**config.mk**
```make
export PLATFORM = asap7
export DESIGN_NAME = vc_out_sched_flat
export DESIGN_NICKNAME = d
export VERILOG_FILES = /design/src/rtl/vc_out_sched_if.sv /design/src/rtl/vc_out_sched.sv /design/src/flat_wrapper.sv
export SDC_FILE = /design/constraint.sdc
export NUM_CORES = 1
export LEC_CHECK = 0
export ABC_AREA = 1
export ABC_CLOCK_PERIOD_IN_PS = 430
export BUFFER_PORTS_ARGS = -buffer_cell BUFx2_ASAP7_75t_R
export CORE_ASPECT_RATIO = 1.4
export CORE_UTILIZATION = 40
export CORNER = TC
export CTS_CLUSTER_SIZE = 8
export DETAILED_ROUTE_END_ITERATION = 6
export GPL_TIMING_DRIVEN = 0
export PLACE_DENSITY = 0.74
export RECOVER_POWER = 25
export SYNTH_ARGS = -nofsm -noshare
export SYNTH_HDL_FRONTEND = slang
export SYNTH_SLANG_ARGS = --single-unit
```
**constraint.sdc**
```tcl
# times in ps, capacitances in fF
create_clock -name clk -period 430 [get_ports clk]
set_clock_uncertainty 5 [all_clocks]
set_input_delay 64.5 -clock clk [delete_from_list [all_inputs] [get_ports clk]]
set_output_delay 64.5 -clock clk [all_outputs]
set_load 1 [all_outputs]
```
**src/rtl/vc_out_sched_if.sv**
```systemverilog
// ============================================================================
// vc_out_sched_if : flit/credit bundle between per-VC buffers, scheduler, link
// Rev 1.0
// ============================================================================
`default_nettype none

interface vc_out_sched_if #(
  parameter int NVC   = 4,
  parameter int DATAW = 64,
  parameter int PORTW = 3
);
  localparam int VCW = $clog2(NVC);

  logic [NVC-1:0]       req;
  logic [NVC-1:0]       tail;
  logic [NVC*DATAW-1:0] idata;
  logic [NVC*PORTW-1:0] iport;
  logic [NVC-1:0]       credit_in;
  logic [NVC-1:0]       ack;
  logic                 ovalid;
  logic [DATAW-1:0]     odata;
  logic [VCW-1:0]       ovch;
  logic [PORTW-1:0]     oport;
  logic                 busy;
  logic                 cred_err;

  modport master (
    output req, tail, idata, iport, credit_in,
    input  ack, ovalid, odata, ovch, oport, busy, cred_err
  );

  modport slave (
    input  req, tail, idata, iport, credit_in,
    output ack, ovalid, odata, ovch, oport, busy, cred_err
  );
endinterface

`default_nettype wire

```
**src/rtl/vc_out_sched.sv**
```systemverilog
// ============================================================================
// vc_out_sched : round-robin VC scheduler with wormhole lock and per-VC credits
// Rev 1.0
// ============================================================================
`default_nettype none

module vc_out_sched #(
  parameter int NVC     = 4,
  parameter int DATAW   = 64,
  parameter int PORTW   = 3,
  parameter int CREDITS = 4
) (
  input  wire logic       clk,
  input  wire logic       rst_,
  vc_out_sched_if.slave   bus
);
  localparam int VCW = $clog2(NVC);
  localparam int CW  = $clog2(CREDITS + 1);
  localparam logic [CW-1:0] CRED_MAX = CW'(CREDITS);

  typedef enum logic [0:0] {
    S_IDLE   = 1'b0,
    S_LOCKED = 1'b1
  } state_e;

  state_e           state_q, state_d;
  logic [VCW-1:0]   rr_q, rr_d;
  logic [VCW-1:0]   holder_q, holder_d;
  logic [CW-1:0]    cred_q [NVC];
  logic             cred_err_q;
  logic             ovalid_q;
  logic [DATAW-1:0] odata_q;
  logic [VCW-1:0]   ovch_q;
  logic [PORTW-1:0] oport_q;

  logic [NVC-1:0]   elig;
  logic [NVC-1:0]   ack_w;
  logic [NVC-1:0]   ovf_w;
  logic             found;
  logic [VCW-1:0]   win;
  logic [VCW-1:0]   cand;
  logic             sel_vld;
  logic [VCW-1:0]   sel_idx;

  function automatic logic [VCW-1:0] next_vc(input logic [VCW-1:0] v);
    return (int'(v) == NVC - 1) ? '0 : v + VCW'(1);
  endfunction

  // Scan starts at rr_ptr so the VC after the last packet owner has priority.
  always_comb begin
    found = 1'b0;
    win   = '0;
    cand  = '0;
    for (int k = 0; k < NVC; k++) begin
      cand = VCW'((int'(rr_q) + k) % NVC);
      if (!found && elig[cand]) begin
        found = 1'b1;
        win   = cand;
      end
    end
  end

  always_comb begin
    state_d  = state_q;
    rr_d     = rr_q;
    holder_d = holder_q;
    sel_vld  = 1'b0;
    sel_idx  = '0;
    case (state_q)
      S_IDLE: begin
        if (found) begin
          sel_vld = 1'b1;
          sel_idx = win;
          if (bus.tail[win]) begin
            rr_d = next_vc(win);
          end else begin
            state_d  = S_LOCKED;
            holder_d = win;
          end
        end
      end
      S_LOCKED: begin
        if (elig[holder_q]) begin
          sel_vld = 1'b1;
          sel_idx = holder_q;
          if (bus.tail[holder_q]) begin
            state_d = S_IDLE;
            rr_d    = next_vc(holder_q);
          end
        end
      end
      default: state_d = S_IDLE;
    endcase
    ack_w = '0;
    if (sel_vld && rst_) ack_w[sel_idx] = 1'b1;
  end

  always_ff @(posedge clk or negedge rst_) begin
    if (!rst_) begin
      state_q    <= S_IDLE;
      rr_q       <= '0;
      holder_q   <= '0;
      ovalid_q   <= 1'b0;
      odata_q    <= '0;
      ovch_q     <= '0;
      oport_q    <= '0;
      cred_err_q <= 1'b0;
    end else begin
      state_q    <= state_d;
      rr_q       <= rr_d;
      holder_q   <= holder_d;
      ovalid_q   <= sel_vld;
      odata_q    <= sel_vld ? bus.idata[int'(sel_idx)*DATAW +: DATAW] : '0;
      ovch_q     <= sel_vld ? sel_idx : '0;
      oport_q    <= sel_vld ? bus.iport[int'(sel_idx)*PORTW +: PORTW] : '0;
      cred_err_q <= cred_err_q | (|ovf_w);
    end
  end

  // Simultaneous send and return cancel; a return into a full counter is an error.
  for (genvar i = 0; i < NVC; i++) begin : g_cred
    assign elig[i]  = bus.req[i] & (cred_q[i] != '0);
    assign ovf_w[i] = bus.credit_in[i] & ~ack_w[i] & (cred_q[i] == CRED_MAX);

    always_ff @(posedge clk or negedge rst_) begin
      if (!rst_) begin
        cred_q[i] <= CRED_MAX;
      end else if (ack_w[i] && !bus.credit_in[i]) begin
        cred_q[i] <= cred_q[i] - CW'(1);
      end else if (bus.credit_in[i] && !ack_w[i] && (cred_q[i] != CRED_MAX)) begin
        cred_q[i] <= cred_q[i] + CW'(1);
      end
    end
  end

  assign bus.ack      = ack_w;
  assign bus.ovalid   = ovalid_q;
  assign bus.odata    = odata_q;
  assign bus.ovch     = ovch_q;
  assign bus.oport    = oport_q;
  assign bus.busy     = (state_q == S_LOCKED);
  assign bus.cred_err = cred_err_q;

endmodule

`default_nettype wire

```
**src/flat_wrapper.sv**
```systemverilog
// flat-port wrapper written by rule: the top's interface ports become plain ports
module vc_out_sched_flat 
#(
  parameter int NVC     = 4,
  parameter int DATAW   = 64,
  parameter int PORTW   = 3,
  parameter int CREDITS = 4
)
  (clk, rst_, bus_req, bus_tail, bus_idata, bus_iport, bus_credit_in, bus_ack, bus_ovalid, bus_odata, bus_ovch, bus_oport, bus_busy, bus_cred_err);
  vc_out_sched_if #(.NVC(NVC), .DATAW(DATAW), .PORTW(PORTW)) bus_i ();
  input  wire logic clk;
  input  wire logic rst_;
  input wire logic [$bits(bus_i.req)-1:0] bus_req;
  input wire logic [$bits(bus_i.tail)-1:0] bus_tail;
  input wire logic [$bits(bus_i.idata)-1:0] bus_idata;
  input wire logic [$bits(bus_i.iport)-1:0] bus_iport;
  input wire logic [$bits(bus_i.credit_in)-1:0] bus_credit_in;
  output wire logic [$bits(bus_i.ack)-1:0] bus_ack;
  output wire logic [$bits(bus_i.ovalid)-1:0] bus_ovalid;
  output wire logic [$bits(bus_i.odata)-1:0] bus_odata;
  output wire logic [$bits(bus_i.ovch)-1:0] bus_ovch;
  output wire logic [$bits(bus_i.oport)-1:0] bus_oport;
  output wire logic [$bits(bus_i.busy)-1:0] bus_busy;
  output wire logic [$bits(bus_i.cred_err)-1:0] bus_cred_err;
  assign bus_i.req = bus_req;
  assign bus_i.tail = bus_tail;
  assign bus_i.idata = bus_idata;
  assign bus_i.iport = bus_iport;
  assign bus_i.credit_in = bus_credit_in;
  assign bus_ack = bus_i.ack;
  assign bus_ovalid = bus_i.ovalid;
  assign bus_odata = bus_i.odata;
  assign bus_ovch = bus_i.ovch;
  assign bus_oport = bus_i.oport;
  assign bus_busy = bus_i.busy;
  assign bus_cred_err = bus_i.cred_err;
  vc_out_sched #(.NVC(NVC), .DATAW(DATAW), .PORTW(PORTW), .CREDITS(CREDITS)) u_core (.clk(clk), .rst_(rst_), .bus(bus_i));
endmodule
```
* Word-level counts from Yosys, hierarchy flattened
Cells that the tools add are included.
Operators by class: order comparisons 8, eq/ne operators 14, $add $sub $neg 13, muxes and demuxes 54, reduce and logical (&&, ||, !) cells 39, multipliers 1, shift operators 2, bitwise gates (word level) 19
Operators with widths (count):
- $shiftx 256x9->64 | 1
- $mux 64 | 1
- $shiftx 12x32->3 | 1
- $mux 3 | 9
- $mux 2 | 13
- $lt 2x3->1 const B | 7
- $mux 1 | 18
- $logic_and 1x1->1 | 17
- $bmux 1 s2 | 7
- $add 3x1->3 const B | 4
- $and 1x1->1 | 12
- $eq 3x3->1 const B | 4
- $ne 3x3->1 const B | 4
- $reduce_bool 3->1 | 4
- $sub 3x1->3 const B | 4
- $logic_not 1->1 | 11
- $pmux 2 s2 | 2
- $reduce_bool 2->1 | 4
- $add 2x1->2 const B | 3
- $not 1->1 | 6
- $add 2x2->2 const B | 2
- $eq 2x1->1 const B | 2
- $mul 2x2->4 const B | 1
- $mux 4 | 1
- 9 further kinds | 12
Storage, ports and cells: flip-flop bits (word level) 88, output and inout port bits 76, bits of input ports 282, logic and storage cells 162

* Logic depth before layout (Yosys ltp)
Gate-level depths: netlist of run 1.
depth in word-level cells 26, depth in mapped cells 17, gate-level depth less buffers 15

* Worst setup path before layout of run 1
No wires, ideal clock.
path type reg2reg, start reg u_core.rr_q[0], end reg u_core.cred_q[4] (netlist bit), buffers on the path 3, data required time 397.0 ps, setup time 28.0 ps, stages on the path, launching flop included 17, data arrival time 397.9 ps, clock period less this slack 430.8 ps, setup slack -0.8 ps, cell sequence DFFASRHQNx1 BUFx12f XNOR2x1 INVx4 OAI21x1 NAND2x2 NAND2x1 NAND2x1 OAI21x1 OAI21x1 BUFx12f NOR2x2 BUFx6f AOI21x1 AND2x2 NOR2x1 OAI21x1
On the way: word-level cells in the longest chain between the ends 23, elaborated cells between the ends (all ways) 42, classes of those cells add/sub: 3; order compare: 2; mux: 24; reduce/logical: 13
Ends and longest elaborated chain:
- start, declared | RTL line vc_out_sched.sv:27 | logic [VCW-1:0] rr_q, rr_d;
- start signal, assigned | RTL line vc_out_sched.sv:110 | rr_q <= rr_d;
- branches (longest 18 deep; another with $add 2x1->2)
- $mux 4 * | RTL line vc_out_sched.sv:95 | if (sel_vld && rst_) ack_w[sel_idx] = 1'b1;
- $logic_not 1->1 | RTL line vc_out_sched.sv:130 | end else if (bus.credit_in[i] && !ack_w[i] && (cred_q[i] != CRED_MAX)) begin
- $logic_and 1x1->1 (2 in a row) | RTL line vc_out_sched.sv:130
- $reduce_bool 2->1 (no source line)
- end signal, assigned by index | RTL line vc_out_sched.sv:129 | cred_q[i] <= cred_q[i] - CW'(1);
- end signal, assigned by index | RTL line vc_out_sched.sv:131 | cred_q[i] <= cred_q[i] + CW'(1);
- end, declared | RTL line vc_out_sched.sv:29 | logic [CW-1:0] cred_q [NVC];
Every way passes the cells marked *. The select of a mux whose other input is x is not followed. A chain may end at the register's enable or synchronous reset.

* Worst setup path in the final report of run 1
start reg u_core.rr_q[0], end out bus_ack[3]
On the way: word-level cells in the longest chain between the ends 19, elaborated cells between the ends (all ways) 36, classes of those cells add/sub: 3; order compare: 2; mux: 23; reduce/logical: 8
Ends and longest elaborated chain:
- branches (longest 18 deep; another with $add 2x1->2)
- $mux 4 * | RTL line vc_out_sched.sv:95
- end, declared | RTL line flat_wrapper.sv:18 | output wire logic [$bits(bus_i.ack)-1:0] bus_ack;
Marked as above.

==> results.ini, run 1 <==
[timing]
slew_viol_final=0
fmax_mhz=2110
finalCritPeriodShare=1.10
worst_slew_pin_slew_ps=204
rsz0062_at_grt=yes
setup_viol=82
period_needed_ps=475
maxSlewHeadroom=0.364
finalHoldViolCount=0
whs_ps=20.5
fin_ws_ps=-44.5

[pwr]
pwr_density_cell_mw_per_mm2=18600
vdd_drop_max_mv=4.98
leakage_nw=106
p_clk_frac=0.054
comb_power_share=0.790
seqPwrFrac=0.156
power_switching_share=0.413
switching_power_mw=1.06
p_int_mw=1.50

[setup_path]
arrival_ps=405
endpoint_kind=primary output
critPathKind=flop to primary output
critPathMaxFanout=5
start_kind=flop
cp.required_ps=361

[drt]
routedWlPerCell_um=2.28
routed_wl_um=3020
num_vias=8574
route.detailed.drc=0
viasPerCell=6.48
antenna_left=0
drtPass1Iterations=4
drtIter0Drc=94

[cells_and_area]
diodes=0
area_growth_pct=52.5
stdcell_area_um2=137
final_nets=1471
final_layout_size_suffix_gt1_frac=0.557

[cts]
htree_levels=3
cts_tree=built
cts.sinks=88
clockBufferDepth=2
clock_latency_ps=67
cts_made_buffers=9
cts_root_buf=BUFx4
cts.clk_slew.worst_paths_ps=28

[place]
dp_slack_ps=-50.4
io_buffers=356
finalWeightedCongestion=0.607
dp_hpwl_um=2370
post_dp_cell_area_um2=125

[synthesis]
yosys.cell_types.count=34
syn_area_per_cell_um2=0.141
yosysSeqAreaShare=0.370
ys_warn_count=1
netlist_area_um2=90.1
ys_ff_latch=88
syn_inst=638

[run_status]
violations=setup timing
status=finished, violations left

[floorplanning]
start_util=0.406
dieArea_um2=290
die_w_um=14.7
ios=358
die_h_um=19.8
rows=65
core_um2=222

[global_routing]
grt_start_max_net_pins=46
grt_pass1_wl_um=4280
grt_overflow=0
track_usage=0.120
grt_pass1_vias=8277

[job]
maxCapViolCount=0

[worst_hold_path]
hp-class=primary input to asynchronous set/reset pin

[layout by cell type (no fill, tap or decap), types with 9 or more instances in the layout]
cell	count
AO22x1	97
AO22x2	38
AOI21x1	20
BUFx12f	9
BUFx2	371
BUFx3	78
BUFx4	10
BUFx6f	29
DFFASRHQNx1	88
INVx1	97
NAND2x1	33
NAND2x2	10
NAND3x1	13
NOR2x1	35
OA21x2	70
OAI21x1	32
TIEHIx1	88
[logic make-up after synthesis]
group | Yosys count | share of synthesized area
compound gates | 266 | 0.357
buf+inv | 151 | 0.108
simple gates | 124 | 0.150
flops | 88 | 0.370
xor+xnor | 8 | 0.0144
other cells | 1 | 0.000486
[cell type report]
class / instances / area [um2]
clock inverters: 6 / 0.539
fillers: 1222 / 84.4
well taps: 130 / 3.79
inverters: 108 / 5.04
clock buffers: 10 / 0.991
flip-flops and latches: 88 / 33.4
multi-input cells: 398 / 47.9
plain buffers: 39 / 5.64
tie cells: 88 / 3.85
repair buffers: 457 / 36.2
[critical path, stage by stage (launching register included)]
cell and delay [ps]:
DFFASRHQNx1 63, BUFx12 29, BUFx12f 20, AOI21x1 17, NOR2x1 18, NOR2x1 21
NAND2x1 25, NOR2x1 16, OAI21x1 25, OAI21x1 16, BUFx12 29, NAND2x2 17
NOR2x2 12, BUFx3 21
[Yosys cell counts, drive strengths merged]
library cell	instances	area share
AND2	7	0.0068
AND3	5	0.0049
AO21	7	0.0068
AO22	135	0.20
AOI21	20	0.026
AOI22	1	0.0016
BUF	43	0.053
DFFASRHQN	88	0.37
INV	108	0.055
NAND2	43	0.045
NAND3	15	0.027
NOR2	40	0.042
NOR3	10	0.021
OA21	70	0.079
OAI21	32	0.041
OAI22	1	0.0016
OR3	3	0.0029
OR4	1	0.0011
TIEHI	1	0.00049
XNOR2	4	0.0073
XOR2	4	0.0071
[per-layer routing]
layer | routed length [um] | vias up | track usage
M3 | 1390 | 666 | 0.235
M2 | 917 | 4417 | 0.237
M5 | 354 | 2 | 0.0819
M6 | 0 | 2 | 0
M4 | 352 | 275 | 0.0398
M7 | 0 | - | 0
M1 | - | 3212 | -
[final timing paths]
kind	from	endpoint	slack, ps	cells after the start
max in group asynchronous	rst_	u_core.cred_q[5]	273	3
worst max register to register	u_core.rr_q[0]	u_core.bus.odata[5]	-40	17
worst max-delay path	u_core.rr_q[0]	bus_ack[3]	-45	13
min in group clk	bus_idata[94]	u_core.bus.odata[30]	27	3
worst min register to register	u_core.bus.cred_err	u_core.bus.cred_err	69	3
worst min-delay path	rst_	u_core.bus.odata[54]	20	3
[power groups by stage]
stage	Sequential [mW]	Clock (mW)	Combinational, mW
after floorplan	0.413	0	1.25
after global placement	0.417	0	1.53
after detailed placement	0.418	0	1.54
after CTS	0.400	0.141	1.77
after global routing	0.403	0.148	2.10
final	0.399	0.138	2.02
[repair_timing]
item	in CTS	in global routing
endpoints found under the setup margin	84	86
pin swaps	26	39
gates cloned	2	8
hold endpoints to repair	7	0
setup buffers	56	32
resized for setup	29	71
hold buffers	2	0
[sequential cells by signal, summed over array words and instances (netlist names)]
signal and count:
u_core.cred_q 12, u_core.bus.busy 1, u_core.bus.ovalid 1, u_core.bus.ovch 2, u_core.bus.cred_err 1, u_core.bus.odata 64, u_core.rr_q 2, u_core.holder_q 2
u_core.bus.oport 3
[per-stage QoR]
step / utilization / power [mW] / cells / TNS (ps)
after floorplan: - / 1.66 / 725 / -0.834
after global placement: 0.558 / 1.95 / 1211 / -3650
after detailed placement: 0.562 / 1.96 / 1213 / -2721
after CTS: 0.597 / 2.31 / 1289 / -2267
after global routing: 0.619 / 2.65 / 1324 / -3541
final: 0.619 / 2.56 / 1324 / -2548
Power figures use the tool's default switching activity.
==> run 2: changes to the inputs <==
Settings changed: CORE_UTILIZATION 40 to 44, PLACE_DENSITY 0.74 to 0.8.
==> run 2 against run 1 <==
Effect of this change: the run still ends with setup timing unresolved; routed wire length barely moved; non-clock buffer count is 18 lower; combinational power shrank 2%; register-to-register slack worse by 8 ps; total power down 1.2%; sequential share of layout area up 0.29 points.
==> results.ini, run 2 (synthesized netlist as in run 1, its figures left out) <==
[run_status]
status=finished, violations left
violations=setup timing

[setup_path]
endpoint_kind=primary output
critPathKind=flop to primary output
start_kind=flop
reg2reg_depth=18  ; +1
cp.required_ps=361  ; about the same
critPathMaxFanout=6  ; +1
arrival_ps=413  ; +8 ps

[cells_and_area]
diodes=0  ; unchanged
final_layout_size_suffix_gt1_frac=0.556  ; -0.000829
final_cell_mix=BUFx2, INVx1, DFFASRHQNx1, TIEHIx1, AO22x1
utilization=0.673  ; +0.0538
final_nets=1453  ; -1.2%
area_growth_pct=50.6
layout_commonest_cell=BUFx2
largest_reg_flops=64  ; unchanged

[drt]
routedWlPerCell_um=2.32  ; +1.9%
drtPass1Iterations=4  ; unchanged
wl_m2_um=827  ; -9.8%
routed_wl_um=3020  ; about the same
drtIter0Drc=131  ; +39%
route.m4.wl_um=427  ; +21%
highest_layer=M6
antenna_left=0  ; unchanged
m3_wirelength_um=1480  ; +6.2%
route.detailed.drc=0  ; unchanged
num_vias=8623  ; +0.57%
viasPerCell=6.63  ; +2.4%

[floorplanning]
ios=358  ; unchanged
start_util=0.447  ; +0.0407
rows=62  ; -4.6%
core_um2=202  ; -9.1%
die_w_um=14.1  ; -4.0%
dieArea_um2=267  ; -8.0%
die_h_um=18.9  ; -4.2%

[pwr]
leakage_nw=103  ; -2.6%
pwr_density_cell_mw_per_mm2=18600  ; about the same
power_mw=2.53  ; -1.2%
vdd_drop_max_mv=5.67  ; +14%

[place]
dp_slack_ps=-44.5  ; +5.95 ps
dp_hpwl_um=2390  ; +0.78%
finalWeightedCongestion=0.639  ; +5.3%
io_buffers=356  ; unchanged

[worst_hold_path]
hp-class=primary input to asynchronous set/reset pin

[cts]
cts_root_buf=BUFx4
clockBufferDepth=2  ; unchanged
cts.clk_slew.worst_paths_ps=30  ; +2 ps
cts_made_buffers=9  ; unchanged
htree_levels=3  ; unchanged
clock_latency_ps=68  ; about the same
cts_tree=built
cts.sinks=88  ; unchanged

[timing]
fin_ws_ps=-52.5  ; -7.95 ps
period_needed_ps=482  ; +7.95 ps
maxSlewHeadroom=0.357  ; -0.00681
finalCritPeriodShare=1.12  ; +0.0185
whs_ps=21.9  ; +1.38 ps
rsz0062_at_grt=yes
worst_slew_pin_slew_ps=206  ; +2.18 ps
fmax_mhz=2070  ; -1.6%
slew_viol_final=0  ; unchanged
finalHoldViolCount=0  ; unchanged
setup_viol=81  ; -1.2%

[job]
maxCapViolCount=0  ; unchanged

[global_routing]
grt_overflow=0  ; unchanged
grt_pass1_wl_um=4310  ; +0.82%
track_usage=0.130  ; +0.0102
grt_start_max_net_pins=46  ; unchanged
grt_pass1_vias=8125  ; -1.8%

[run 2: metrics by stage]
step,TNS [ps],cell area [um2],instances
finish,-3103,136,1300
global route,-4288,136,1300
CTS,-2012,132,1272
detailed placement,-2215,124,1207
global placement,-3356,123,1205
floorplan,-0.834,93.9,725
[run 2: cell type report]
cell class / instances / area [um2]
plain buffers: 42 / 5.77
fillers: 1061 / 65.9
clock inverters: 6 / 1.02
well taps: 124 / 3.62
flip-flops and latches: 88 / 33.4
multi-input cells: 398 / 47.9
inverters: 108 / 4.99
clock buffers: 10 / 1.09
repair buffers: 436 / 34.1
tie cells: 88 / 3.85
[run 2: path summary, 6_finish.rpt]
| kind | start | end | slack, ps |
|---|---|---|---|
| min in group clk | bus_credit_in[2] | u_core.cred_q[4] | 26 |
| worst max register to register | u_core.cred_q[0] | u_core.cred_q[9] | -49 |
| worst min-delay path | rst_ | u_core.bus.odata[23] | 22 |
| worst min register to register | u_core.cred_q[8] | u_core.cred_q[8] | 71 |
| worst max-delay path | u_core.cred_q[0] | bus_ack[1] | -52 |
| max in group asynchronous | rst_ | u_core.cred_q[2] | 218 |
[run 2: report_power, final]
part / internal, mW / total, mW / switching [mW]
logic: 1.06 / 1.97 / 0.912
clock network: 0.0543 / 0.148 / 0.0941
registers: 0.360 / 0.404 / 0.0442
total: 1.48 / 2.53 / 1.05
[run 2: what timing repair did]
action | 4_1_cts | 5_1_grt
hold endpoints to repair | 12 | 0
gates cloned | 0 | 8
pin swaps | 26 | 27
hold buffers | 3 | 0
gates resized for setup | 39 | 58
setup buffers | 46 | 25
setup endpoints to repair | 84 | 85
[run 2: critical path, stage by stage (launching register included)]
cell         delay, ps
DFFASRHQNx1         73
NAND3x1             33
BUFx3               25
AOI21x1             16
BUFx3               24
NOR2x1              16
NOR2x1              19
AO21x1              29
AOI21x1             25
INVx3               27
NOR3x1              30
BUFx3               26
[run 2: routing by layer]
layer  vias up  track usage
M2        4416        0.249
M4         252       0.0493
M7           -            0
M6           0            0
M1        3175            -
M5           2       0.0765
M3         778        0.266
